$ cat src/rtl/axi_slave_if.sv
// AXI4-Lite bus bundle between an SoC master and axi_slave.
//   AW: AWADDR, AWVALID, AWREADY     W: WDATA, WSTRB, WVALID, WREADY
//   B : BRESP, BVALID, BREADY        AR: ARADDR, ARVALID, ARREADY
//   R : RDATA, RRESP, RVALID, RREADY
// Modports: master (drives requests) and slave (drives responses).
interface axi_slave_if;
    logic [31:0] AWADDR;
    logic        AWVALID;
    logic        AWREADY;
    logic [31:0] WDATA;
    logic [3:0]  WSTRB;
    logic        WVALID;
    logic        WREADY;
    logic [1:0]  BRESP;
    logic        BVALID;
    logic        BREADY;
    logic [31:0] ARADDR;
    logic        ARVALID;
    logic        ARREADY;
    logic [31:0] RDATA;
    logic [1:0]  RRESP;
    logic        RVALID;
    logic        RREADY;

    modport master (
        output AWADDR, AWVALID, WDATA, WSTRB, WVALID, BREADY, ARADDR, ARVALID, RREADY,
        input  AWREADY, WREADY, BRESP, BVALID, ARREADY, RDATA, RRESP, RVALID
    );

    modport slave (
        input  AWADDR, AWVALID, WDATA, WSTRB, WVALID, BREADY, ARADDR, ARVALID, RREADY,
        output AWREADY, WREADY, BRESP, BVALID, ARREADY, RDATA, RRESP, RVALID
    );
endinterface

$ cat src/rtl/axi_slave.sv
// AXI4-Lite responder. Terminates the AW/W/B and AR/R channels and turns each
// transaction into a single-beat request on a simple peripheral register port.
// One outstanding transaction per direction; read and write run independently.
//
// Ports:
//   clk_i, rst_i            clock (AXI ACLK), synchronous active-high reset
//   axi                     AXI4-Lite slave modport (axi_slave_if.slave)
//   write_address_o/data_o/strobe_o, write_request_o   peripheral write request
//   write_done_i, write_error_i                        peripheral write completion
//   read_address_o, read_request_o                     peripheral read request
//   read_data_i, read_valid_i, read_error_i            peripheral read completion
//
// Optional build macro AXI_SLAVE_TIMEOUT_EN: when defined, a wait longer than
// TIMEOUT_CYCLES in W_WAIT/R_WAIT is answered with SLVERR.
//
// Write FSM
//   state  | meaning
//   W_IDLE | collecting AW and W beats (either order)
//   W_REQ  | write_request_o pulse to the peripheral
//   W_WAIT | waiting for write_done_i
//   W_RESP | BVALID held until BREADY
// Read FSM
//   state  | meaning
//   R_IDLE | ARREADY high, waiting for ARVALID
//   R_REQ  | read_request_o pulse to the peripheral
//   R_WAIT | waiting for read_valid_i
//   R_RESP | RVALID held until RREADY
module axi_slave #(
    parameter logic [31:0] ADDR_BASE      = 32'h0000_0000,
    parameter logic [31:0] ADDR_SIZE      = 32'h0000_1000,
    parameter int          TIMEOUT_CYCLES = 256
) (
    input  logic        clk_i,
    input  logic        rst_i,
    axi_slave_if.slave  axi,
    output logic [31:0] write_address_o,
    output logic [31:0] write_data_o,
    output logic [3:0]  write_strobe_o,
    output logic        write_request_o,
    input  logic        write_done_i,
    input  logic        write_error_i,
    output logic [31:0] read_address_o,
    output logic        read_request_o,
    input  logic [31:0] read_data_i,
    input  logic        read_valid_i,
    input  logic        read_error_i
);

    localparam logic [1:0] RESP_OKAY   = 2'b00;
    localparam logic [1:0] RESP_SLVERR = 2'b10;
    localparam logic [1:0] RESP_DECERR = 2'b11;

    typedef enum logic [1:0] {W_IDLE, W_REQ, W_WAIT, W_RESP} w_state_t;
    typedef enum logic [1:0] {R_IDLE, R_REQ, R_WAIT, R_RESP} r_state_t;

    w_state_t w_state;
    r_state_t r_state;

    // 33-bit compare so a window touching the top of the address space cannot wrap.
    function automatic logic in_range(input logic [31:0] addr);
        logic [32:0] lo;
        logic [32:0] hi;
        lo = {1'b0, ADDR_BASE};
        hi = lo + {1'b0, ADDR_SIZE};
        return ({1'b0, addr} >= lo) && ({1'b0, addr} < hi);
    endfunction

    // ------------------------------------------------------------------ write
    logic        aw_captured;
    logic        w_captured;
    logic [31:0] aw_addr_q;
    logic [31:0] w_data_q;
    logic [3:0]  w_strb_q;

    // The capture flags stay set from capture until the B handshake, so READY
    // is low in every state except while that channel is still being waited for.
    assign axi.AWREADY = !aw_captured;
    assign axi.WREADY  = !w_captured;

    logic        aw_hs;
    logic        w_hs;
    logic        aw_have;
    logic        w_have;
    logic [31:0] aw_addr_eff;
    logic [31:0] w_data_eff;
    logic [3:0]  w_strb_eff;

    // A beat arriving in the same cycle as the decision is used directly.
    assign aw_hs       = (w_state == W_IDLE) && axi.AWVALID && !aw_captured;
    assign w_hs        = (w_state == W_IDLE) && axi.WVALID && !w_captured;
    assign aw_have     = aw_captured || aw_hs;
    assign w_have      = w_captured || w_hs;
    assign aw_addr_eff = aw_captured ? aw_addr_q : axi.AWADDR;
    assign w_data_eff  = w_captured ? w_data_q : axi.WDATA;
    assign w_strb_eff  = w_captured ? w_strb_q : axi.WSTRB;

`ifdef AXI_SLAVE_TIMEOUT_EN
    localparam int CNT_W = $clog2(TIMEOUT_CYCLES + 1);
    logic [CNT_W-1:0] w_cnt;
    logic [CNT_W-1:0] r_cnt;
    // Leaving WAIT when the count would reach TIMEOUT_CYCLES puts RESP exactly
    // TIMEOUT_CYCLES cycles after WAIT entry.
    localparam logic [CNT_W-1:0] CNT_LAST = CNT_W'(TIMEOUT_CYCLES - 1);
`endif

    always_ff @(posedge clk_i) begin
        if (rst_i) begin
            w_state         <= W_IDLE;
            aw_captured     <= 1'b0;
            w_captured      <= 1'b0;
            aw_addr_q       <= '0;
            w_data_q        <= '0;
            w_strb_q        <= '0;
            axi.BVALID      <= 1'b0;
            axi.BRESP       <= RESP_OKAY;
            write_request_o <= 1'b0;
            write_address_o <= '0;
            write_data_o    <= '0;
            write_strobe_o  <= '0;
`ifdef AXI_SLAVE_TIMEOUT_EN
            w_cnt           <= '0;
`endif
        end else begin
            case (w_state)
                W_IDLE: begin
                    if (aw_hs) begin
                        aw_captured <= 1'b1;
                        aw_addr_q   <= axi.AWADDR;
                    end
                    if (w_hs) begin
                        w_captured <= 1'b1;
                        w_data_q   <= axi.WDATA;
                        w_strb_q   <= axi.WSTRB;
                    end
                    if (aw_have && w_have) begin
                        if (in_range(aw_addr_eff)) begin
                            w_state         <= W_REQ;
                            write_request_o <= 1'b1;
                            write_address_o <= aw_addr_eff - ADDR_BASE;
                            write_data_o    <= w_data_eff;
                            write_strobe_o  <= w_strb_eff;
`ifdef AXI_SLAVE_TIMEOUT_EN
                            w_cnt           <= '0;
`endif
                        end else begin
                            w_state    <= W_RESP;
                            axi.BVALID <= 1'b1;
                            axi.BRESP  <= RESP_DECERR;
                        end
                    end
                end
                W_REQ: begin
                    write_request_o <= 1'b0;
                    if (write_done_i) begin
                        w_state    <= W_RESP;
                        axi.BVALID <= 1'b1;
                        axi.BRESP  <= write_error_i ? RESP_SLVERR : RESP_OKAY;
                    end else begin
                        w_state <= W_WAIT;
                    end
                end
                W_WAIT: begin
                    if (write_done_i) begin
                        w_state    <= W_RESP;
                        axi.BVALID <= 1'b1;
                        axi.BRESP  <= write_error_i ? RESP_SLVERR : RESP_OKAY;
                    end
`ifdef AXI_SLAVE_TIMEOUT_EN
                    else if (w_cnt == CNT_LAST) begin
                        w_state    <= W_RESP;
                        axi.BVALID <= 1'b1;
                        axi.BRESP  <= RESP_SLVERR;
                    end else begin
                        w_cnt <= w_cnt + 1'b1;
                    end
`endif
                end
                W_RESP: begin
                    if (axi.BREADY) begin
                        w_state     <= W_IDLE;
                        axi.BVALID  <= 1'b0;
                        aw_captured <= 1'b0;
                        w_captured  <= 1'b0;
                    end
                end
                default: w_state <= W_IDLE;
            endcase
        end
    end

    // ------------------------------------------------------------------- read
    always_ff @(posedge clk_i) begin
        if (rst_i) begin
            r_state        <= R_IDLE;
            axi.ARREADY    <= 1'b1;
            axi.RVALID     <= 1'b0;
            axi.RRESP      <= RESP_OKAY;
            axi.RDATA      <= '0;
            read_request_o <= 1'b0;
            read_address_o <= '0;
`ifdef AXI_SLAVE_TIMEOUT_EN
            r_cnt          <= '0;
`endif
        end else begin
            case (r_state)
                R_IDLE: begin
                    if (axi.ARVALID) begin
                        axi.ARREADY <= 1'b0;
                        if (in_range(axi.ARADDR)) begin
                            r_state        <= R_REQ;
                            read_request_o <= 1'b1;
                            read_address_o <= axi.ARADDR - ADDR_BASE;
`ifdef AXI_SLAVE_TIMEOUT_EN
                            r_cnt          <= '0;
`endif
                        end else begin
                            r_state    <= R_RESP;
                            axi.RVALID <= 1'b1;
                            axi.RRESP  <= RESP_DECERR;
                            axi.RDATA  <= '0;
                        end
                    end
                end
                R_REQ: begin
                    read_request_o <= 1'b0;
                    if (read_valid_i) begin
                        r_state    <= R_RESP;
                        axi.RVALID <= 1'b1;
                        axi.RDATA  <= read_data_i;
                        axi.RRESP  <= read_error_i ? RESP_SLVERR : RESP_OKAY;
                    end else begin
                        r_state <= R_WAIT;
                    end
                end
                R_WAIT: begin
                    if (read_valid_i) begin
                        r_state    <= R_RESP;
                        axi.RVALID <= 1'b1;
                        axi.RDATA  <= read_data_i;
                        axi.RRESP  <= read_error_i ? RESP_SLVERR : RESP_OKAY;
                    end
`ifdef AXI_SLAVE_TIMEOUT_EN
                    else if (r_cnt == CNT_LAST) begin
                        r_state    <= R_RESP;
                        axi.RVALID <= 1'b1;
                        axi.RDATA  <= '0;
                        axi.RRESP  <= RESP_SLVERR;
                    end else begin
                        r_cnt <= r_cnt + 1'b1;
                    end
`endif
                end
                R_RESP: begin
                    if (axi.RREADY) begin
                        r_state     <= R_IDLE;
                        axi.RVALID  <= 1'b0;
                        axi.ARREADY <= 1'b1;
                    end
                end
                default: r_state <= R_IDLE;
            endcase
        end
    end

endmodule

$ cat src/flat_wrapper.sv
// flat-port wrapper written by rule: the top's interface ports become plain ports
module axi_slave_flat 
#(
    parameter logic [31:0] ADDR_BASE      = 32'h0000_0000,
    parameter logic [31:0] ADDR_SIZE      = 32'h0000_1000,
    parameter int          TIMEOUT_CYCLES = 256
)
  (clk_i, rst_i, write_address_o, write_data_o, write_strobe_o, write_request_o, write_done_i, write_error_i, read_address_o, read_request_o, read_data_i, read_valid_i, read_error_i, axi_AWADDR, axi_AWVALID, axi_WDATA, axi_WSTRB, axi_WVALID, axi_BREADY, axi_ARADDR, axi_ARVALID, axi_RREADY, axi_AWREADY, axi_WREADY, axi_BRESP, axi_BVALID, axi_ARREADY, axi_RDATA, axi_RRESP, axi_RVALID);
  axi_slave_if axi_i ();
  input  logic clk_i;
  input  logic rst_i;
  output logic [31:0] write_address_o;
  output logic [31:0] write_data_o;
  output logic [3:0] write_strobe_o;
  output logic write_request_o;
  input  logic write_done_i;
  input  logic write_error_i;
  output logic [31:0] read_address_o;
  output logic read_request_o;
  input  logic [31:0] read_data_i;
  input  logic read_valid_i;
  input  logic read_error_i;
  input wire logic [$bits(axi_i.AWADDR)-1:0] axi_AWADDR;
  input wire logic [$bits(axi_i.AWVALID)-1:0] axi_AWVALID;
  input wire logic [$bits(axi_i.WDATA)-1:0] axi_WDATA;
  input wire logic [$bits(axi_i.WSTRB)-1:0] axi_WSTRB;
  input wire logic [$bits(axi_i.WVALID)-1:0] axi_WVALID;
  input wire logic [$bits(axi_i.BREADY)-1:0] axi_BREADY;
  input wire logic [$bits(axi_i.ARADDR)-1:0] axi_ARADDR;
  input wire logic [$bits(axi_i.ARVALID)-1:0] axi_ARVALID;
  input wire logic [$bits(axi_i.RREADY)-1:0] axi_RREADY;
  output wire logic [$bits(axi_i.AWREADY)-1:0] axi_AWREADY;
  output wire logic [$bits(axi_i.WREADY)-1:0] axi_WREADY;
  output wire logic [$bits(axi_i.BRESP)-1:0] axi_BRESP;
  output wire logic [$bits(axi_i.BVALID)-1:0] axi_BVALID;
  output wire logic [$bits(axi_i.ARREADY)-1:0] axi_ARREADY;
  output wire logic [$bits(axi_i.RDATA)-1:0] axi_RDATA;
  output wire logic [$bits(axi_i.RRESP)-1:0] axi_RRESP;
  output wire logic [$bits(axi_i.RVALID)-1:0] axi_RVALID;
  assign axi_i.AWADDR = axi_AWADDR;
  assign axi_i.AWVALID = axi_AWVALID;
  assign axi_i.WDATA = axi_WDATA;
  assign axi_i.WSTRB = axi_WSTRB;
  assign axi_i.WVALID = axi_WVALID;
  assign axi_i.BREADY = axi_BREADY;
  assign axi_i.ARADDR = axi_ARADDR;
  assign axi_i.ARVALID = axi_ARVALID;
  assign axi_i.RREADY = axi_RREADY;
  assign axi_AWREADY = axi_i.AWREADY;
  assign axi_WREADY = axi_i.WREADY;
  assign axi_BRESP = axi_i.BRESP;
  assign axi_BVALID = axi_i.BVALID;
  assign axi_ARREADY = axi_i.ARREADY;
  assign axi_RDATA = axi_i.RDATA;
  assign axi_RRESP = axi_i.RRESP;
  assign axi_RVALID = axi_i.RVALID;
  axi_slave #(.ADDR_BASE(ADDR_BASE), .ADDR_SIZE(ADDR_SIZE), .TIMEOUT_CYCLES(TIMEOUT_CYCLES)) u_core (.clk_i(clk_i), .rst_i(rst_i), .axi(axi_i), .write_address_o(write_address_o), .write_data_o(write_data_o), .write_strobe_o(write_strobe_o), .write_request_o(write_request_o), .write_done_i(write_done_i), .write_error_i(write_error_i), .read_address_o(read_address_o), .read_request_o(read_request_o), .read_data_i(read_data_i), .read_valid_i(read_valid_i), .read_error_i(read_error_i));
endmodule
$ cat config.mk
export PLATFORM = ihp-sg13g2
export DESIGN_NAME = axi_slave_flat
export DESIGN_NICKNAME = d
export VERILOG_FILES = /design/src/rtl/axi_slave_if.sv /design/src/rtl/axi_slave.sv /design/src/flat_wrapper.sv
export SDC_FILE = /design/constraint.sdc
export NUM_CORES = 1
export LEC_CHECK = 0
export BUFFER_PORTS_ARGS = -buffer_cell sg13g2_buf_2
export CORE_ASPECT_RATIO = 1.5
export CORE_UTILIZATION = 57
export CTS_CLUSTER_DIAMETER = 120
export DETAILED_ROUTE_END_ITERATION = 8
export PLACE_DENSITY = 0.95
export SLEW_MARGIN = 10
export SYNTH_ARGS = -nofsm -noshare
export SYNTH_HDL_FRONTEND = slang
export SYNTH_SLANG_ARGS = --single-unit
$ cat constraint.sdc
create_clock -name clk_i -period 2.65 [get_ports clk_i]
set_input_delay 0.265 -clock clk_i [delete_from_list [all_inputs] [get_ports clk_i]]
set_output_delay 0.265 -clock clk_i [all_outputs]
set_load 0.03 [all_outputs]
# Word-level counts from Yosys, hierarchy flattened
# Index checks and enable logic that the tools add are counted.
[totals]
output_inout_bits = 143
elab_cells = 127
ff_bits = 215
in_bits = 143
[op_classes]
n_eq_ne = 20
order_cmp = 2
n_reduce_logical = 34
mux = 52
[ops]
columns = ["cell", "count"]
rows = [
  ["$mux 32", 5],
  ["$lt 32x13->1 const B", 2],
  ["$pmux 32 s2", 1],
  ["$mux 2", 16],
  ["$reduce_and 3->1", 9],
  ["$mux 1", 18],
  ["$ne 2x2->1 const B", 9],
  ["$pmux 2 s4", 2],
  ["$reduce_and 4->1", 4],
  ["$reduce_bool 2->1", 6],
  ["$ne 2x1->1 const B", 5],
  ["$pmux 1 s2", 5],
  ["$eq 2x2->1 const B", 4],
  ["$pmux 2 s2", 2],
  ["$pmux 1 s3", 2],
  ["$logic_and 1x1->1", 5],
  ["$eq 2x1->1 const B", 2],
  ["$logic_not 2->1", 2],
  ["$mux 4", 1],
  ["$reduce_and 2->1", 2],
  ["$reduce_or 2->1", 2],
  ["$logic_not 1->1", 2],
  ["$logic_or 1x1->1", 2],
]

# Longest topological paths before layout
# Gate-level depths: netlist of run 1.
[depth]
word_depth = 7
depth_mapped = 9
mapped_depth_nobuf = 5

# Worst setup path before layout of run 1
# No wires, ideal clock.
[synth_timing]
path_kind = "input-to-reg"
from = "input axi_ARADDR[23]"
to = "register u_core.axi.RDATA[0] (netlist name)"
setup_slack_ns = 1.342
setup_time_ns = 0.126
path_buffers = 1
cell_stages = 6
required_time_ns = 2.524
t_arrival_ns = 1.181
path_cell_list = "nor4_2 > nand4_1 > o21ai_1 > nand2_2 > buf_8 > o21ai_1"
[synth_via]
elab_chain_len = 3
[synth_lines]
columns = ["item", "line", "text"]
rows = [
  ["from (decl)", "flat_wrapper.sv:29", "input wire logic [$bits(axi_i.ARADDR)-1:0] axi_ARADDR;"],
  ["$lt 32x13->1", "axi_slave.sv:65", "return ({1'b0, addr} >= lo) && ({1'b0, addr} < hi);"],
  ["$ne 2x2->1 (no line)", "--", ""],
  ["$reduce_and 4->1 (no line)", "--", ""],
]
# No other way between the ends.
# A chain may end at the register's enable or synchronous reset.

# Worst setup path after layout of run 1
[layout_timing]
from = "register u_core.w_state[1]"
to = "register u_core.write_data_o[14]"
[layout_via]
elab_chain_len = 6
word_cells_on_any_way = 9
classes_between = "reduce/logical (9)"
[layout_lines]
columns = ["item", "line", "text"]
rows = [
  ["from (decl)", "axi_slave.sv:56", "w_state_t w_state;"],
  ["from (signal assigned)", "axi_slave.sv:108", "w_state <= W_IDLE;"],
  ["from (signal assigned)", "axi_slave.sv:137", "w_state <= W_REQ;"],
  ["from (signal assigned)", "axi_slave.sv:146", "w_state <= W_RESP;"],
  ["$logic_not 2->1 (*)", "axi_slave.sv:89, axi_slave.sv:90, axi_slave.sv:124", ""],
  ["$logic_and 1x1->1 (on tied branches) (2 in series)", "axi_slave.sv:89, axi_slave.sv:90", ""],
  ["$logic_or 1x1->1 (on tied branches)", "axi_slave.sv:91, axi_slave.sv:92", ""],
  ["$logic_and 1x1->1", "axi_slave.sv:135", "if (aw_have && w_have) begin"],
  ["$reduce_and 3->1 (no line) (*)", "--", ""],
  ["to (signal assigned)", "axi_slave.sv:140", "write_data_o <= w_data_eff;"],
  ["to (decl)", "axi_slave.sv:37", "output logic [31:0] write_data_o,"],
]
# Mark *: on every way between the ends. The rest lies on a longest branch, timed or not.

==> results of run 1 <==
stage by stage:
stage                     hold WS (ns)  util (%)  power (mW)  instance area, sq um  std cells
after floorplan                 0.2755         -       5.880                 19220       1247
after global placement          0.2631     72.48       6.261                 21950       1561
after CTS                       0.1271     77.09       8.892                 23340       1595
after detailed placement        0.2637     72.48       6.335                 21950       1561
final                           0.1476     77.09       8.899                 23340       1595
after global routing            0.1179     77.09       9.199                 23340       1595
placed cells by master (no fill, tap or decap), types with 3 or more instances in the layout:
cell	synthesis	routed
nand2_1	186	186
buf_8	3	5
nor4_1	10	10
nor3_1	58	58
and2_1	41	41
tiehi	1	215
mux2_1	3	3
buf_16	0	28
nor2b_1	6	6
a221oi_1	6	6
nand4_1	3	3
o21ai_1	90	90
a22oi_1	3	3
inv_1	44	45
dfrbpq_1	215	215
buf_1	69	108
nand3_1	6	6
nor2_1	11	11
buf_2	9	289
and3_1	48	48
a21oi_1	144	144
nand2b_1	66	66
critical path: stages (launching register included):
cell and delay [ns]:
dfrbpq_1 0.23, nor2_2 0.13, a21oi_1 0.13, nor3_1 0.44, buf_1 0.26, buf_2 0.16
buf_1 0.18, a21oi_1 0.15, nor3_1 0.16
area by class of cell:
class	count	area, sq um
repair buffers	397	3406
clock buffers	33	1388
tie cells	215	1560
inverters	44	239.5
clock inverters	1	5.443
multi-input cells	690	6209
flip-flops and latches	215	10530
fillers	1170	6938
sequential cells by signal (all words and copies together), names as in the netlist, 2 cells and up:
name	cells
u_core.w_state	2
u_core.w_data_q	32
u_core.r_state	2
u_core.write_data_o	32
u_core.axi.BRESP	2
u_core.aw_addr_q	32
u_core.w_strb_q	4
u_core.write_address_o	32
u_core.read_address_o	32
u_core.write_strobe_o	4
u_core.axi.RRESP	2
u_core.axi.RDATA	32
worst paths after layout:
| check | startpoint | to | slack [ns] |
|---|---|---|---|
| max | u_core.w_state[1]$_SDFFE_PP0P_ | u_core.write_data_o[14]$_SDFFE_PP0P_ | 0.66 |
| min | read_data_i[29] | u_core.axi.RDATA[29]$_SDFFE_PP0P_ | 0.15 |
| max reg2reg | u_core.w_state[1]$_SDFFE_PP0P_ | u_core.write_data_o[14]$_SDFFE_PP0P_ | 0.66 |
| min reg2reg | u_core.write_address_o[21]$_SDFFE_PP0P_ | u_core.write_address_o[21]$_SDFFE_PP0P_ | 0.27 |
per-layer routing:
layer | global-route usage [%] | vias up | share of wire, %
Metal5 | 0 | - | 0.091
Metal4 | 1.151 | 13 | 7.5
Metal2 | 36.73 | 4204 | 57
Metal3 | 15.50 | 448 | 36
Metal1 | - | 4536 | -
synthesized netlist by cell type:
| master | number | area, sq um |
|---|---|---|
| buf_2 | 9 | 81.65 |
| nand2b_1 | 66 | 598.8 |
| a21o_1 | 1 | 12.70 |
| mux2_1 | 3 | 54.43 |
| inv_1 | 44 | 239.5 |
| or2_1 | 2 | 18.14 |
| nand4_1 | 3 | 32.66 |
| and2_1 | 41 | 372.0 |
| o21ai_1 | 90 | 816.5 |
| nor4_2 | 2 | 43.55 |
| a22oi_1 | 3 | 32.55 |
| or3_1 | 1 | 12.70 |
| nand2_1 | 186 | 1350 |
| buf_1 | 69 | 500.8 |
| nand2_2 | 1 | 10.89 |
| tiehi | 1 | 7.258 |
| a21oi_1 | 144 | 1306 |
| nor3_2 | 1 | 16.33 |
| nor3_1 | 58 | 526.2 |
| nand3_1 | 6 | 54.43 |
| nor2b_1 | 6 | 54.43 |
| buf_8 | 3 | 70.76 |
| dfrbpq_1 | 215 | 10530 |
| nor2_2 | 1 | 10.89 |
| buf_4 | 2 | 29.03 |
| a221oi_1 | 6 | 87.09 |
| nor2_1 | 11 | 79.83 |
| nor4_1 | 10 | 108.9 |
| and3_1 | 48 | 609.6 |
report_power, final:
group | internal, mW | switching (mW)
clock network | 1.67 | 0.894
logic | 0.511 | 0.938
registers | 4.78 | 0.113
total | 6.95 | 1.94
cells by family after synthesis:
| logic type | Yosys count | synth area share [%] |
|---|---|---|
| AO/OA/AOI/OAI | 244 | 12.76 |
| buffers and inverters | 127 | 5.216 |
| flip-flops | 215 | 59.61 |
| multiplexers | 3 | 0.3080 |
| other | 1 | 0.04107 |
| AND/OR/NAND/NOR | 443 | 22.07 |
==> impl_results.html, run 1 <==
<table>
<tr><th>Metric</th><th>Value</th></tr>
<tr><th colspan="2">Run status</th></tr>
<tr><td>Result of the run</td><td>completed</td></tr>
<tr><th colspan="2">Route</th></tr>
<tr><td>DRC errors left</td><td>0</td></tr>
<tr><td>Via total after detailed routing</td><td>just over 9000</td></tr>
<tr><td>Metal3 Wirelength</td><td>15.76 mm</td></tr>
<tr><td>DRT antenna net count</td><td>0</td></tr>
<tr><td>Routed vias/inst</td><td>5.769</td></tr>
<tr><td>First-pass DRT Iterations</td><td>5</td></tr>
<tr><td>Detailed-route wire length</td><td>roughly 44 mm</td></tr>
<tr><td>DRT Metal2 WL</td><td>roughly 25 mm</td></tr>
<tr><td>Drt initial violations</td><td>772</td></tr>
<tr><td>Routed WL per cell</td><td>27.70 microns</td></tr>
<tr><td>Metal4 Wirelength</td><td>3.328 mm</td></tr>
<tr><th colspan="2">GRT</th></tr>
<tr><td>Via count of the first global-routing pass</td><td>8768</td></tr>
<tr><td>Global routing usage summed across all routing layers</td><td>roughly 13%</td></tr>
<tr><td>Initial antenna violation count</td><td>0</td></tr>
<tr><td>Largest net degree at the start of global routing</td><td>9</td></tr>
<tr><td>Overflow after GRT</td><td>0</td></tr>
<tr><td>First-pass GRT wire length</td><td>65.40 mm</td></tr>
<tr><th colspan="2">Floorplanning</th></tr>
<tr><td>Number of well-tap cells placed</td><td>0</td></tr>
<tr><td>Initial standard-cell utilization of the core</td><td>between 50% and 60%</td></tr>
<tr><td>Die outline width</td><td>178.8 microns</td></tr>
<tr><td># rows</td><td>56</td></tr>
<tr><td>Core Footprint</td><td>30280 sq um</td></tr>
<tr><td>Number of top-level pins</td><td>286</td></tr>
<tr><td>Area enclosed by the die boundary</td><td>44800 sq um</td></tr>
<tr><td>DIE HEIGHT</td><td>250.6 microns</td></tr>
<tr><th colspan="2">STA</th></tr>
<tr><td>Fin Clk Skew</td><td>~0.011 ns</td></tr>
<tr><td>Number of endpoints failing setup at the final stage</td><td>0</td></tr>
<tr><td>Worst relative slew slack</td><td>75.89%</td></tr>
<tr><td>Actual slew at the worst max-slew pin</td><td>0.6044 ns</td></tr>
<tr><td>Hold Fails Final Rpt</td><td>0</td></tr>
<tr><td>Number of pins with negative max-slew slack in the final report</td><td>0</td></tr>
<tr><td>RSZ-0062 raised after global routing</td><td>no</td></tr>
<tr><td>Max-fanout violation count</td><td>0</td></tr>
<tr><td>Sum of negative setup slack</td><td>0 ns</td></tr>
<tr><td>Max Fclk</td><td>approximately 500 MHz</td></tr>
<tr><td>Share of the clock period used by the worst path</td><td>between 70% and 80%</td></tr>
<tr><td>Final setup slack of the worst path</td><td>0.6551 ns</td></tr>
<tr><td>Minimum period implied by the final worst setup slack</td><td>1.995 ns</td></tr>
<tr><th colspan="2">Synth</th></tr>
<tr><td>Yosys Warn Count</td><td>1</td></tr>
<tr><td>Number of unique standard cell types used by synthesis</td><td>29</td></tr>
<tr><td>Mapped cell area</td><td>17670 sq um</td></tr>
<tr><td>Part of the Yosys area used for sequential elements</td><td>approximately 60%</td></tr>
<tr><td>Number of synthesized register bits</td><td>215</td></tr>
<tr><td>Mean area per synthesized cell</td><td>17.11 sq um</td></tr>
<tr><td>Post-Syn Instances</td><td>1033</td></tr>
<tr><th colspan="2">Layout</th></tr>
<tr><td>Synth-to-layout area growth</td><td>32.09%</td></tr>
<tr><td>Fraction of layout cells with a size suffix above 1</td><td>20.50%</td></tr>
<tr><td>Total number of nets in the final design</td><td>1738</td></tr>
<tr><td>Count of antenna diodes in the layout</td><td>0</td></tr>
<tr><th colspan="2">Setup path</th></tr>
<tr><td>Launching element type of the critical path</td><td>flop</td></tr>
<tr><td>Data arrival time at the worst-slack endpoint</td><td>2.13 ns</td></tr>
<tr><td>Worst R2R Path Depth</td><td>8</td></tr>
<tr><td>Worst path required time</td><td>2.79 ns</td></tr>
<tr><td>Startpoint-to-endpoint class of the critical path</td><td>flop to flop</td></tr>
<tr><td>Maximum fanout along the worst path</td><td>8</td></tr>
<tr><td>CP endpoint kind</td><td>flop</td></tr>
<tr><th colspan="2">Place</th></tr>
<tr><td>Routability congestion estimate</td><td>0.5577</td></tr>
<tr><td>Placement Setup Slack</td><td>0.6305 ns</td></tr>
<tr><td>Count of input and output buffers</td><td>285</td></tr>
<tr><td>Placed wire-length estimate</td><td>34.38 mm</td></tr>
<tr><th colspan="2">Clock network</th></tr>
<tr><td>H-tree Lvls</td><td>2</td></tr>
<tr><td>CTS hold repair buffers</td><td>0</td></tr>
<tr><td>Clock tree from TritonCTS</td><td>done</td></tr>
<tr><td>Worst-skew pair later-pin latency</td><td>0.29 ns</td></tr>
<tr><td>Clock transition at path regs</td><td>0.03 ns</td></tr>
<tr><td>Number of clock sinks</td><td>roughly 220</td></tr>
<tr><td>Number of buffers inserted to repair setup after CTS</td><td>0</td></tr>
<tr><td>Clock buffers created by TritonCTS</td><td>32</td></tr>
<tr><td>Cells resized by post-CTS repair</td><td>0</td></tr>
<tr><td>Clock tree buffer depth</td><td>3</td></tr>
<tr><td>Library cell used as clock root buffer</td><td>buf_8</td></tr>
<tr><th colspan="2">Pwr</th></tr>
<tr><td>Total leakage power</td><td>~610 nW</td></tr>
<tr><td>Power density relative to cell area</td><td>381.3 nW/um^2</td></tr>
<tr><td>Peak supply drop</td><td>6.982 mV</td></tr>
<tr><th colspan="2">Flow run</th></tr>
<tr><td>Max cap viols</td><td>0</td></tr>
<tr><th colspan="2">Min path</th></tr>
<tr><td>Class of the tightest hold or removal check</td><td>primary input to flop</td></tr>
<tr><td>Instance count along the most critical hold path</td><td>3</td></tr>
</table>
(Power assumes the default switching activity.)
==> run 2: changes to the inputs <==
--- a/config.mk
+++ b/config.mk
@@ -7,10 +7,10 @@
 export LEC_CHECK = 0
 export BUFFER_PORTS_ARGS = -buffer_cell sg13g2_buf_2
 export CORE_ASPECT_RATIO = 1.5
-export CORE_UTILIZATION = 57
+export CORE_UTILIZATION = 53
 export CTS_CLUSTER_DIAMETER = 120
 export DETAILED_ROUTE_END_ITERATION = 8
-export PLACE_DENSITY = 0.95
+export PLACE_DENSITY = 0.93
 export SLEW_MARGIN = 10
 export SYNTH_ARGS = -nofsm -noshare
 export SYNTH_HDL_FRONTEND = slang
==> constraint.sdc (replaced) <==
create_clock -name clk_i -period 2.1 [get_ports clk_i]
set_input_delay 0.21 -clock clk_i [delete_from_list [all_inputs] [get_ports clk_i]]
set_output_delay 0.21 -clock clk_i [all_outputs]
set_load 0.03 [all_outputs]
==> run 2 against run 1 <==
Cell count increased by 0.19%. Clock power increased by 28%. Critical path depth decreased by 1. Via count decreased by 1.3%. Register-to-register slack got worse by 0.46 ns. Sequential power increased by 26%. Worst setup slack got worse by 0.46 ns.
==> impl_results.html, run 2 (synthesized netlist as in run 1, its figures left out) <==
<table>
<tr><th>Metric</th><th>Value</th></tr>
<tr><th colspan="2">Clock network</th></tr>
<tr><td>Clock transition at path regs</td><td>0.03 ns (about the same)</td></tr>
<tr><td>CTS hold repair buffers</td><td>0 (unchanged)</td></tr>
<tr><td>Number of buffers inserted to repair setup after CTS</td><td>0 (unchanged)</td></tr>
<tr><td>Library cell used as clock root buffer</td><td>buf_8</td></tr>
<tr><td>Clock tree buffer depth</td><td>3 (unchanged)</td></tr>
<tr><td>Number of clock sinks</td><td>215 (unchanged)</td></tr>
<tr><td>Clock buffers created by TritonCTS</td><td>32 (unchanged)</td></tr>
<tr><td>Clock tree from TritonCTS</td><td>done</td></tr>
<tr><td>Cells resized by post-CTS repair</td><td>0 (unchanged)</td></tr>
<tr><td>H-tree Lvls</td><td>2 (unchanged)</td></tr>
<tr><td>Worst-skew pair later-pin latency</td><td>0.30 ns (about the same)</td></tr>
<tr><th colspan="2">Route</th></tr>
<tr><td>Routed WL per cell</td><td>27.04 microns (-2.4%)</td></tr>
<tr><td>Detailed-route wire length</td><td>43.22 mm (-2.2%)</td></tr>
<tr><td>Routed vias/inst</td><td>5.681 (-1.5%)</td></tr>
<tr><td>DRC errors left</td><td>0 (unchanged)</td></tr>
<tr><td>DRT antenna net count</td><td>0 (unchanged)</td></tr>
<tr><td>Via total after detailed routing</td><td>9079 (-1.3%)</td></tr>
<tr><td>First-pass DRT Iterations</td><td>5 (unchanged)</td></tr>
<tr><td>Drt initial violations</td><td>638 (-17%)</td></tr>
<tr><th colspan="2">GRT</th></tr>
<tr><td>Metal4 usage</td><td>0.6583% (-0.49 points)</td></tr>
<tr><td>Initial antenna violation count</td><td>0 (unchanged)</td></tr>
<tr><td>Global-route layer with the greatest usage</td><td>Metal2</td></tr>
<tr><td>Grt Metal3 use</td><td>15.26% (-0.24 points)</td></tr>
<tr><td>Largest net degree at the start of global routing</td><td>9 (unchanged)</td></tr>
<tr><td>Via count of the first global-routing pass</td><td>8692 (-0.87%)</td></tr>
<tr><td>Overflow after GRT</td><td>0 (unchanged)</td></tr>
<tr><td>Global routing usage summed across all routing layers</td><td>11.73% (-1.0 points)</td></tr>
<tr><td>First-pass GRT wire length</td><td>64.07 mm (-2.0%)</td></tr>
<tr><td>Metal2 Resource Use GR</td><td>33.05% (-3.7 points)</td></tr>
<tr><th colspan="2">Layout</th></tr>
<tr><td>Fraction of layout cells with a size suffix above 1</td><td>20.59% (+0.087 points)</td></tr>
<tr><td>Total number of nets in the final design</td><td>1741 (+0.17%)</td></tr>
<tr><td>Count of antenna diodes in the layout</td><td>0 (unchanged)</td></tr>
<tr><td>Multi-input gate area</td><td>6209 sq um (unchanged)</td></tr>
<tr><td>Register cell area after layout</td><td>10530 sq um (unchanged)</td></tr>
<tr><td>Synth-to-layout area growth</td><td>32.23%</td></tr>
<tr><td>Leading cell types in the layout, fill and taps excluded</td><td>buf_2, dfrbpq_1, tiehi</td></tr>
<tr><td>Most common cell after layout, fill and taps aside</td><td>buf_2</td></tr>
<tr><td>Non-filler instance count after layout</td><td>1598 (+0.19%)</td></tr>
<tr><td>Filler instances</td><td>1364 (+17%)</td></tr>
<tr><th colspan="2">Floorplanning</th></tr>
<tr><td>Die outline width</td><td>184.1 microns (+3.0%)</td></tr>
<tr><td>Number of well-tap cells placed</td><td>0 (unchanged)</td></tr>
<tr><td># rows</td><td>58 (+3.6%)</td></tr>
<tr><td>Initial standard-cell utilization of the core</td><td>54.17% (-4.2 points)</td></tr>
<tr><td>Number of top-level pins</td><td>286 (unchanged)</td></tr>
<tr><td>DIE HEIGHT</td><td>258.6 microns (+3.2%)</td></tr>
<tr><td>Core Footprint</td><td>32620 sq um (+7.7%)</td></tr>
<tr><td>Area enclosed by the die boundary</td><td>47610 sq um (+6.3%)</td></tr>
<tr><th colspan="2">Setup path</th></tr>
<tr><td>Worst path required time</td><td>2.24 ns (-0.55 ns)</td></tr>
<tr><td>Startpoint-to-endpoint class of the critical path</td><td>flop to flop</td></tr>
<tr><td>Launching element type of the critical path</td><td>flop</td></tr>
<tr><td>CP endpoint kind</td><td>flop</td></tr>
<tr><td>Maximum fanout along the worst path</td><td>8 (unchanged)</td></tr>
<tr><td>Data arrival time at the worst-slack endpoint</td><td>2.05 ns (-0.08 ns)</td></tr>
<tr><th colspan="2">Pwr</th></tr>
<tr><td>Peak supply drop</td><td>5.946 mV (-15%)</td></tr>
<tr><td>Fraction of power spent switching nets</td><td>22.09% (+0.24 points)</td></tr>
<tr><td>Switching power summed over all nets</td><td>2.489 mW (+28%)</td></tr>
<tr><td>Share of power burned in registers</td><td>54.7% (-0.3 points)</td></tr>
<tr><td>Total leakage power</td><td>745.7 nW (+23%)</td></tr>
<tr><td>Combinational power share</td><td>16.2% (about the same)</td></tr>
<tr><td>Share of total power in the clock network</td><td>29.0% (+0.2 points)</td></tr>
<tr><td>Power density relative to cell area</td><td>482.2 nW/um^2 (+26%)</td></tr>
<tr><td>Cell internal pwr</td><td>8.777 mW (+26%)</td></tr>
<tr><th colspan="2">Run status</th></tr>
<tr><td>Result of the run</td><td>completed</td></tr>
<tr><th colspan="2">Place</th></tr>
<tr><td>Count of input and output buffers</td><td>285 (unchanged)</td></tr>
<tr><td>Placed wire-length estimate</td><td>32.71 mm (-4.9%)</td></tr>
<tr><td>Number of cells in the design after placement</td><td>1564 (+0.19%)</td></tr>
<tr><td>Routability congestion estimate</td><td>0.5565 (-0.22%)</td></tr>
<tr><th colspan="2">STA</th></tr>
<tr><td>Max Fclk</td><td>525.6 MHz (+4.9%)</td></tr>
<tr><td>Max-fanout violation count</td><td>0 (unchanged)</td></tr>
<tr><td>Number of pins with negative max-slew slack in the final report</td><td>0 (unchanged)</td></tr>
<tr><td>Sum of negative setup slack</td><td>0 ns (unchanged)</td></tr>
<tr><td>Worst relative slew slack</td><td>82.26% (+6.4 points)</td></tr>
<tr><td>Actual slew at the worst max-slew pin</td><td>0.4448 ns (-0.1596 ns)</td></tr>
<tr><td>Hold Fails Final Rpt</td><td>0 (unchanged)</td></tr>
<tr><td>Minimum period implied by the final worst setup slack</td><td>1.902 ns (-0.09251 ns)</td></tr>
<tr><td>Share of the clock period used by the worst path</td><td>90.59% (+15 points)</td></tr>
<tr><td>Number of endpoints failing setup at the final stage</td><td>0 (unchanged)</td></tr>
<tr><td>Fin Clk Skew</td><td>0.008531 ns (-0.002910 ns)</td></tr>
<tr><td>RSZ-0062 raised after global routing</td><td>no</td></tr>
<tr><th colspan="2">Flow run</th></tr>
<tr><td>Max cap viols</td><td>0 (unchanged)</td></tr>
<tr><th colspan="2">Min path</th></tr>
<tr><td>Class of the tightest hold or removal check</td><td>primary input to flop</td></tr>
</table>
## run 2: changes by cell type in the layout (fill, tap and decap cells not counted)
cell   delta
buf_1     +1
buf_2     +2
## run 2: routing by layer
layer | wire length [microns] | share of wire, %
Metal5 | 38 | 0.088
Metal4 | 2987 | 6.9
Metal3 | 16200 | 37
Metal2 | 23990 | 56
## run 2: worst paths after layout
path | slack (ns) | startpoint | to | depth (start not counted)
max | 0.20 | u_core.r_state[1]$_SDFFE_PP0P_ | u_core.axi.RDATA[14]$_SDFFE_PP0P_ | 7
min | 0.09 | axi_ARADDR[7] | u_core.read_address_o[7]$_SDFFE_PP0P_ | 3
max reg2reg | 0.20 | u_core.r_state[1]$_SDFFE_PP0P_ | u_core.axi.RDATA[14]$_SDFFE_PP0P_ | 7
min reg2reg | 0.27 | u_core.read_address_o[26]$_SDFFE_PP0P_ | u_core.read_address_o[26]$_SDFFE_PP0P_ | 1
## run 2: cell type report
type	count	area share [%]
Multi-Input combinational cell	690	26.57
Inverter	44	1.025
Timing Repair Buffer	400	14.68
Sequential cell	215	45.08
Clock buffer	33	5.940
Clock inverter	1	0.02330
Tie cell	215	6.678
## run 2: worst max-delay path: stages, from the launching register on
cell	delay, ns
dfrbpq_1	0.23
nor4_2	0.15
nand4_1	0.29
o21ai_1	0.33
nand2_2	0.18
buf_1	0.20
buf_1	0.19
o21ai_1	0.18
## run 2: power by group through the flow
stage | clock (mW) | sequential, mW | combinational, mW
4_1_cts | 3.29 | 6.17 | 1.80
5_1_grt | 3.42 | 6.19 | 2.04
3_5_place_dp | 0 | 6.21 | 1.77
6_report | 3.27 | 6.17 | 1.83
2_1_floorplan | 0 | 6.23 | 1.18
3_3_place_gp | 0 | 6.20 | 1.71
## run 2: per-stage QoR
step                      instance area, sq um  power, mW  worst slack (ns)  hold WS, ns  util, %
after global routing                     23370      11.65           0.05293      0.05480    71.62
after global placement                   21970      7.906            0.3840       0.2626    67.35
after CTS                                23370      11.26            0.2243      0.06284    71.62
after detailed placement                 21970      7.983            0.3071       0.2637    67.35
final                                    23370      11.27            0.1976      0.08755    71.62
after floorplan                          19220      7.419            0.8474       0.2755        -
==> run 3: changes to the inputs <==
--- a/config.mk
+++ b/config.mk
@@ -7,10 +7,10 @@
 export LEC_CHECK = 0
 export BUFFER_PORTS_ARGS = -buffer_cell sg13g2_buf_2
 export CORE_ASPECT_RATIO = 1.5
-export CORE_UTILIZATION = 53
+export CORE_UTILIZATION = 57
 export CTS_CLUSTER_DIAMETER = 120
 export DETAILED_ROUTE_END_ITERATION = 8
-export PLACE_DENSITY = 0.93
+export PLACE_DENSITY = 0.95
 export SLEW_MARGIN = 10
 export SYNTH_ARGS = -nofsm -noshare
 export SYNTH_HDL_FRONTEND = slang
==> constraint.sdc (replaced) <==
create_clock -name clk_i -period 2.3 [get_ports clk_i]
set_input_delay 0.23 -clock clk_i [delete_from_list [all_inputs] [get_ports clk_i]]
set_output_delay 0.23 -clock clk_i [all_outputs]
set_load 0.03 [all_outputs]
==> run 3 against run 2 <==
Sequential cell count stayed put. Critical endpoint is now u_core.axi.RDATA[10]$_SDFFE_PP0P_. Sequential share of layout area hardly changed. Routed wire length up 6.4%. Cell count is essentially flat. Total power shrank 8.5%. Design area about the same. Maximum frequency increased by 0.99%. Core utilization grew 5.6 points. Die area down 5.9%. Worst setup slack improved by 0.22 ns. Critical path type unchanged. Non-clock buffer count grew 1. Count of clock-buffer cells in the layout unchanged.
==> impl_results.html, run 3 (synthesized netlist as in run 1, its figures left out) <==
<table>
<tr><th>Metric</th><th>Value</th></tr>
<tr><th colspan="2">Layout</th></tr>
<tr><td>Count of antenna diodes in the layout</td><td>0 (unchanged)</td></tr>
<tr><td>Fraction of layout cells with a size suffix above 1</td><td>20.58% (about the same)</td></tr>
<tr><td>Leading cell types in the layout, fill and taps excluded</td><td>buf_2, dfrbpq_1, tiehi</td></tr>
<tr><td>Non-filler instance count after layout</td><td>1599 (+0.063%)</td></tr>
<tr><td>Total number of nets in the final design</td><td>1742 (+0.057%)</td></tr>
<tr><td>Most common cell after layout, fill and taps aside</td><td>buf_2</td></tr>
<tr><td>Synth-to-layout area growth</td><td>32.30% (about the same)</td></tr>
<tr><td>Filler instances</td><td>1193 (-13%)</td></tr>
<tr><th colspan="2">Clock network</th></tr>
<tr><td>Library cell used as clock root buffer</td><td>buf_8</td></tr>
<tr><td>Number of buffers inserted to repair setup after CTS</td><td>0 (unchanged)</td></tr>
<tr><td>Worst-skew pair later-pin latency</td><td>0.29 ns (about the same)</td></tr>
<tr><td>Clock tree buffer depth</td><td>3 (unchanged)</td></tr>
<tr><td>H-tree Lvls</td><td>2 (unchanged)</td></tr>
<tr><td>Clock tree from TritonCTS</td><td>done</td></tr>
<tr><td>CTS hold repair buffers</td><td>0 (unchanged)</td></tr>
<tr><td>Clock buffers created by TritonCTS</td><td>32 (unchanged)</td></tr>
<tr><td>Number of clock sinks</td><td>215 (unchanged)</td></tr>
<tr><td>Clock transition at path regs</td><td>0.03 ns (about the same)</td></tr>
<tr><td>Cells resized by post-CTS repair</td><td>0 (unchanged)</td></tr>
<tr><th colspan="2">Flow run</th></tr>
<tr><td>Max cap viols</td><td>0 (unchanged)</td></tr>
<tr><th colspan="2">Pwr</th></tr>
<tr><td>Peak supply drop</td><td>8.100 mV (+36%)</td></tr>
<tr><td>Total power consumption of the routed design</td><td>10.30 mW (-8.5%)</td></tr>
<tr><td>Total leakage power</td><td>599.3 nW (-20%)</td></tr>
<tr><td>Power density relative to cell area</td><td>440.8 nW/um^2 (-8.6%)</td></tr>
<tr><th colspan="2">GRT</th></tr>
<tr><td>First-pass GRT wire length</td><td>67.50 mm (+5.4%)</td></tr>
<tr><td>Metal2 Resource Use GR</td><td>37.60% (+4.6 points)</td></tr>
<tr><td>Via count of the first global-routing pass</td><td>8988 (+3.4%)</td></tr>
<tr><td>Global-route layer with the greatest usage</td><td>Metal2</td></tr>
<tr><td>Largest net degree at the start of global routing</td><td>9 (unchanged)</td></tr>
<tr><td>Global routing usage summed across all routing layers</td><td>13.29% (+1.6 points)</td></tr>
<tr><td>Initial antenna violation count</td><td>0 (unchanged)</td></tr>
<tr><td>Grt Metal3 use</td><td>16.30% (+1.0 points)</td></tr>
<tr><td>Overflow after GRT</td><td>0 (unchanged)</td></tr>
<tr><td>Metal4 usage</td><td>1.587% (+0.93 points)</td></tr>
<tr><th colspan="2">Floorplanning</th></tr>
<tr><td>Number of top-level pins</td><td>286 (unchanged)</td></tr>
<tr><td>DIE HEIGHT</td><td>250.6 microns (-3.1%)</td></tr>
<tr><td>Core Footprint</td><td>30280 sq um (-7.2%)</td></tr>
<tr><td>Die outline width</td><td>178.8 microns (-2.9%)</td></tr>
<tr><td>Number of well-tap cells placed</td><td>0 (unchanged)</td></tr>
<tr><td># rows</td><td>56 (-3.4%)</td></tr>
<tr><td>Initial standard-cell utilization of the core</td><td>58.36% (+4.2 points)</td></tr>
<tr><td>Area enclosed by the die boundary</td><td>44800 sq um (-5.9%)</td></tr>
<tr><th colspan="2">Setup path</th></tr>
<tr><td>Cell type group with the largest total delay on the critical path</td><td>simple AND/OR/NAND/NOR gates</td></tr>
<tr><td>Startpoint-to-endpoint class of the critical path</td><td>flop to flop</td></tr>
<tr><td>Reg2reg end</td><td>u_core.axi.RDATA[10]$_SDFFE_PP0P_</td></tr>
<tr><td>First element of the critical path</td><td>u_core.r_state[1]$_SDFFE_PP0P_</td></tr>
<tr><td>Capture point of the worst path</td><td>u_core.axi.RDATA[10]$_SDFFE_PP0P_</td></tr>
<tr><td>Maximum fanout along the worst path</td><td>8 (unchanged)</td></tr>
<tr><td>Cell at the slowest stage of the critical path</td><td>o21ai_1</td></tr>
<tr><td>Launching element type of the critical path</td><td>flop</td></tr>
<tr><td>Register-to-Register Setup Slack</td><td>0.42 ns (+0.22 ns)</td></tr>
<tr><td>CP endpoint kind</td><td>flop</td></tr>
<tr><td>Cell depth of the worst setup path</td><td>7 (unchanged)</td></tr>
<tr><td>Reg-to-reg critical path startpoint</td><td>u_core.r_state[1]$_SDFFE_PP0P_</td></tr>
<tr><td>Data arrival time at the worst-slack endpoint</td><td>2.03 ns (-0.02 ns)</td></tr>
<tr><td>Worst R2R Path Depth</td><td>7 (unchanged)</td></tr>
<tr><td>Largest incremental delay on the critical path</td><td>0.31 ns (-0.02 ns)</td></tr>
<tr><td>Worst path required time</td><td>2.44 ns (+0.20 ns)</td></tr>
<tr><td>Number of buffers and inverters on the critical path</td><td>2 (unchanged)</td></tr>
<tr><td>List of cells traversed by the critical path</td><td>nor4_2, nand4_1, o21ai_1, nand2_2, buf_1, buf_1, o21ai_1</td></tr>
<tr><th colspan="2">Route</th></tr>
<tr><td>Drt initial violations</td><td>795 (+25%)</td></tr>
<tr><td>Detailed-route wire length</td><td>45.98 mm (+6.4%)</td></tr>
<tr><td>DRC errors left</td><td>0 (unchanged)</td></tr>
<tr><td>DRT antenna net count</td><td>0 (unchanged)</td></tr>
<tr><td>First-pass DRT Iterations</td><td>6 (+1)</td></tr>
<tr><td>Via total after detailed routing</td><td>9399 (+3.5%)</td></tr>
<tr><td>Routed vias/inst</td><td>5.878 (+3.5%)</td></tr>
<tr><td>Routed WL per cell</td><td>28.76 microns (+6.3%)</td></tr>
<tr><th colspan="2">STA</th></tr>
<tr><td>Fin Clk Skew</td><td>0.007579 ns (-0.0009515 ns)</td></tr>
<tr><td>Final setup slack of the worst path</td><td>0.4163 ns (+0.2187 ns)</td></tr>
<tr><td>Worst hold margin</td><td>0.09688 ns (+0.009328 ns)</td></tr>
<tr><td>Number of pins with negative max-slew slack in the final report</td><td>0 (unchanged)</td></tr>
<tr><td>Actual slew at the worst max-slew pin</td><td>0.5500 ns (+0.1052 ns)</td></tr>
<tr><td>Sum of negative setup slack</td><td>0 ns (unchanged)</td></tr>
<tr><td>Hold Fails Final Rpt</td><td>0 (unchanged)</td></tr>
<tr><td>Minimum period implied by the final worst setup slack</td><td>1.884 ns (-0.01873 ns)</td></tr>
<tr><td>Max Fclk</td><td>530.9 MHz (+0.99%)</td></tr>
<tr><td>RSZ-0062 raised after global routing</td><td>no</td></tr>
<tr><td>Share of the clock period used by the worst path</td><td>81.90% (-8.7 points)</td></tr>
<tr><td>Max-fanout violation count</td><td>0 (unchanged)</td></tr>
<tr><td>Worst relative slew slack</td><td>78.06% (-4.2 points)</td></tr>
<tr><td>Number of endpoints failing setup at the final stage</td><td>0 (unchanged)</td></tr>
<tr><th colspan="2">Place</th></tr>
<tr><td>Placed wire-length estimate</td><td>34.68 mm (+6.0%)</td></tr>
<tr><td>Placement Setup Slack</td><td>0.5044 ns (+0.1972 ns)</td></tr>
<tr><td>Routability congestion estimate</td><td>0.5561 (about the same)</td></tr>
<tr><td>Count of input and output buffers</td><td>285 (unchanged)</td></tr>
<tr><td>Number of cells in the design after placement</td><td>1565 (+0.064%)</td></tr>
<tr><th colspan="2">Min path</th></tr>
<tr><td>Instance count along the most critical hold path</td><td>3 (unchanged)</td></tr>
<tr><td>Class of the tightest hold or removal check</td><td>primary input to flop</td></tr>
<tr><th colspan="2">Run status</th></tr>
<tr><td>Result of the run</td><td>completed</td></tr>
</table>
run 3: cell types whose count changed in the layout (fill, tap and decap cells not counted), sizes merged:
cell / previous run / this run
buf: 433 / 434
run 3: routing by layer:
metal   routed length, microns  share of wire, %  vias to the layer above
Metal1                       -                 -                     4558
Metal2                   25440                55                     4336
Metal3                   16300                35                      501
Metal4                    4211               9.2                        4
Metal5                      24             0.052                        -
run 3: metrics by stage:
stage	area [sq um]	utilization [%]
3_3_place_gp	21990	72.61
3_5_place_dp	21990	72.61
5_1_grt	23380	77.21
6_report	23380	77.21
4_1_cts	23380	77.21
2_1_floorplan	19220	-
run 3: how the worst min path moves through the flow:
stage | startpoint | endpoint | slack, ns
after floorplan | u_core.aw_addr_q[0]$_SDFFE_PP0P_ | u_core.aw_addr_q[0]$_SDFFE_PP0P_ | 0.28
after global placement | u_core.read_address_o[16]$_SDFFE_PP0P_ | u_core.read_address_o[16]$_SDFFE_PP0P_ | 0.26
after detailed placement | u_core.write_address_o[26]$_SDFFE_PP0P_ | u_core.write_address_o[26]$_SDFFE_PP0P_ | 0.26
after CTS | read_data_i[3] | u_core.axi.RDATA[3]$_SDFFE_PP0P_ | 0.08
after global routing | read_data_i[3] | u_core.axi.RDATA[3]$_SDFFE_PP0P_ | 0.07
final | read_data_i[3] | u_core.axi.RDATA[3]$_SDFFE_PP0P_ | 0.1
run 3: layout make-up:
cell class / count / area (sq um) / share of cell area [%]
Inverter: 44 / 239.5 / 1.024
Multi-Input combinational cell: 690 / 6209 / 26.56
Tie cell: 215 / 1560 / 6.674
Timing Repair Buffer: 401 / 3444 / 14.73
Clock buffer: 33 / 1388 / 5.937
Clock inverter: 1 / 5.443 / 0.02328
Sequential cell: 215 / 10530 / 45.05
run 3: tightest hold or removal path, delay by kind of cell:
| kind | cells | cell delay (ns) |
|---|---|---|
| buffers and inverters | 1 | 0.06 |
| AOI/OAI and AO/OA | 1 | 0.04 |
| and+or+nand+nor | 1 | 0.03 |
run 3: power by group:
group | switching (mW) | internal, mW | total (mW)
Clock | 1.04 | 1.92 | 2.96
Combinational | 1.11 | 0.593 | 1.70
Sequential | 0.132 | 5.50 | 5.64
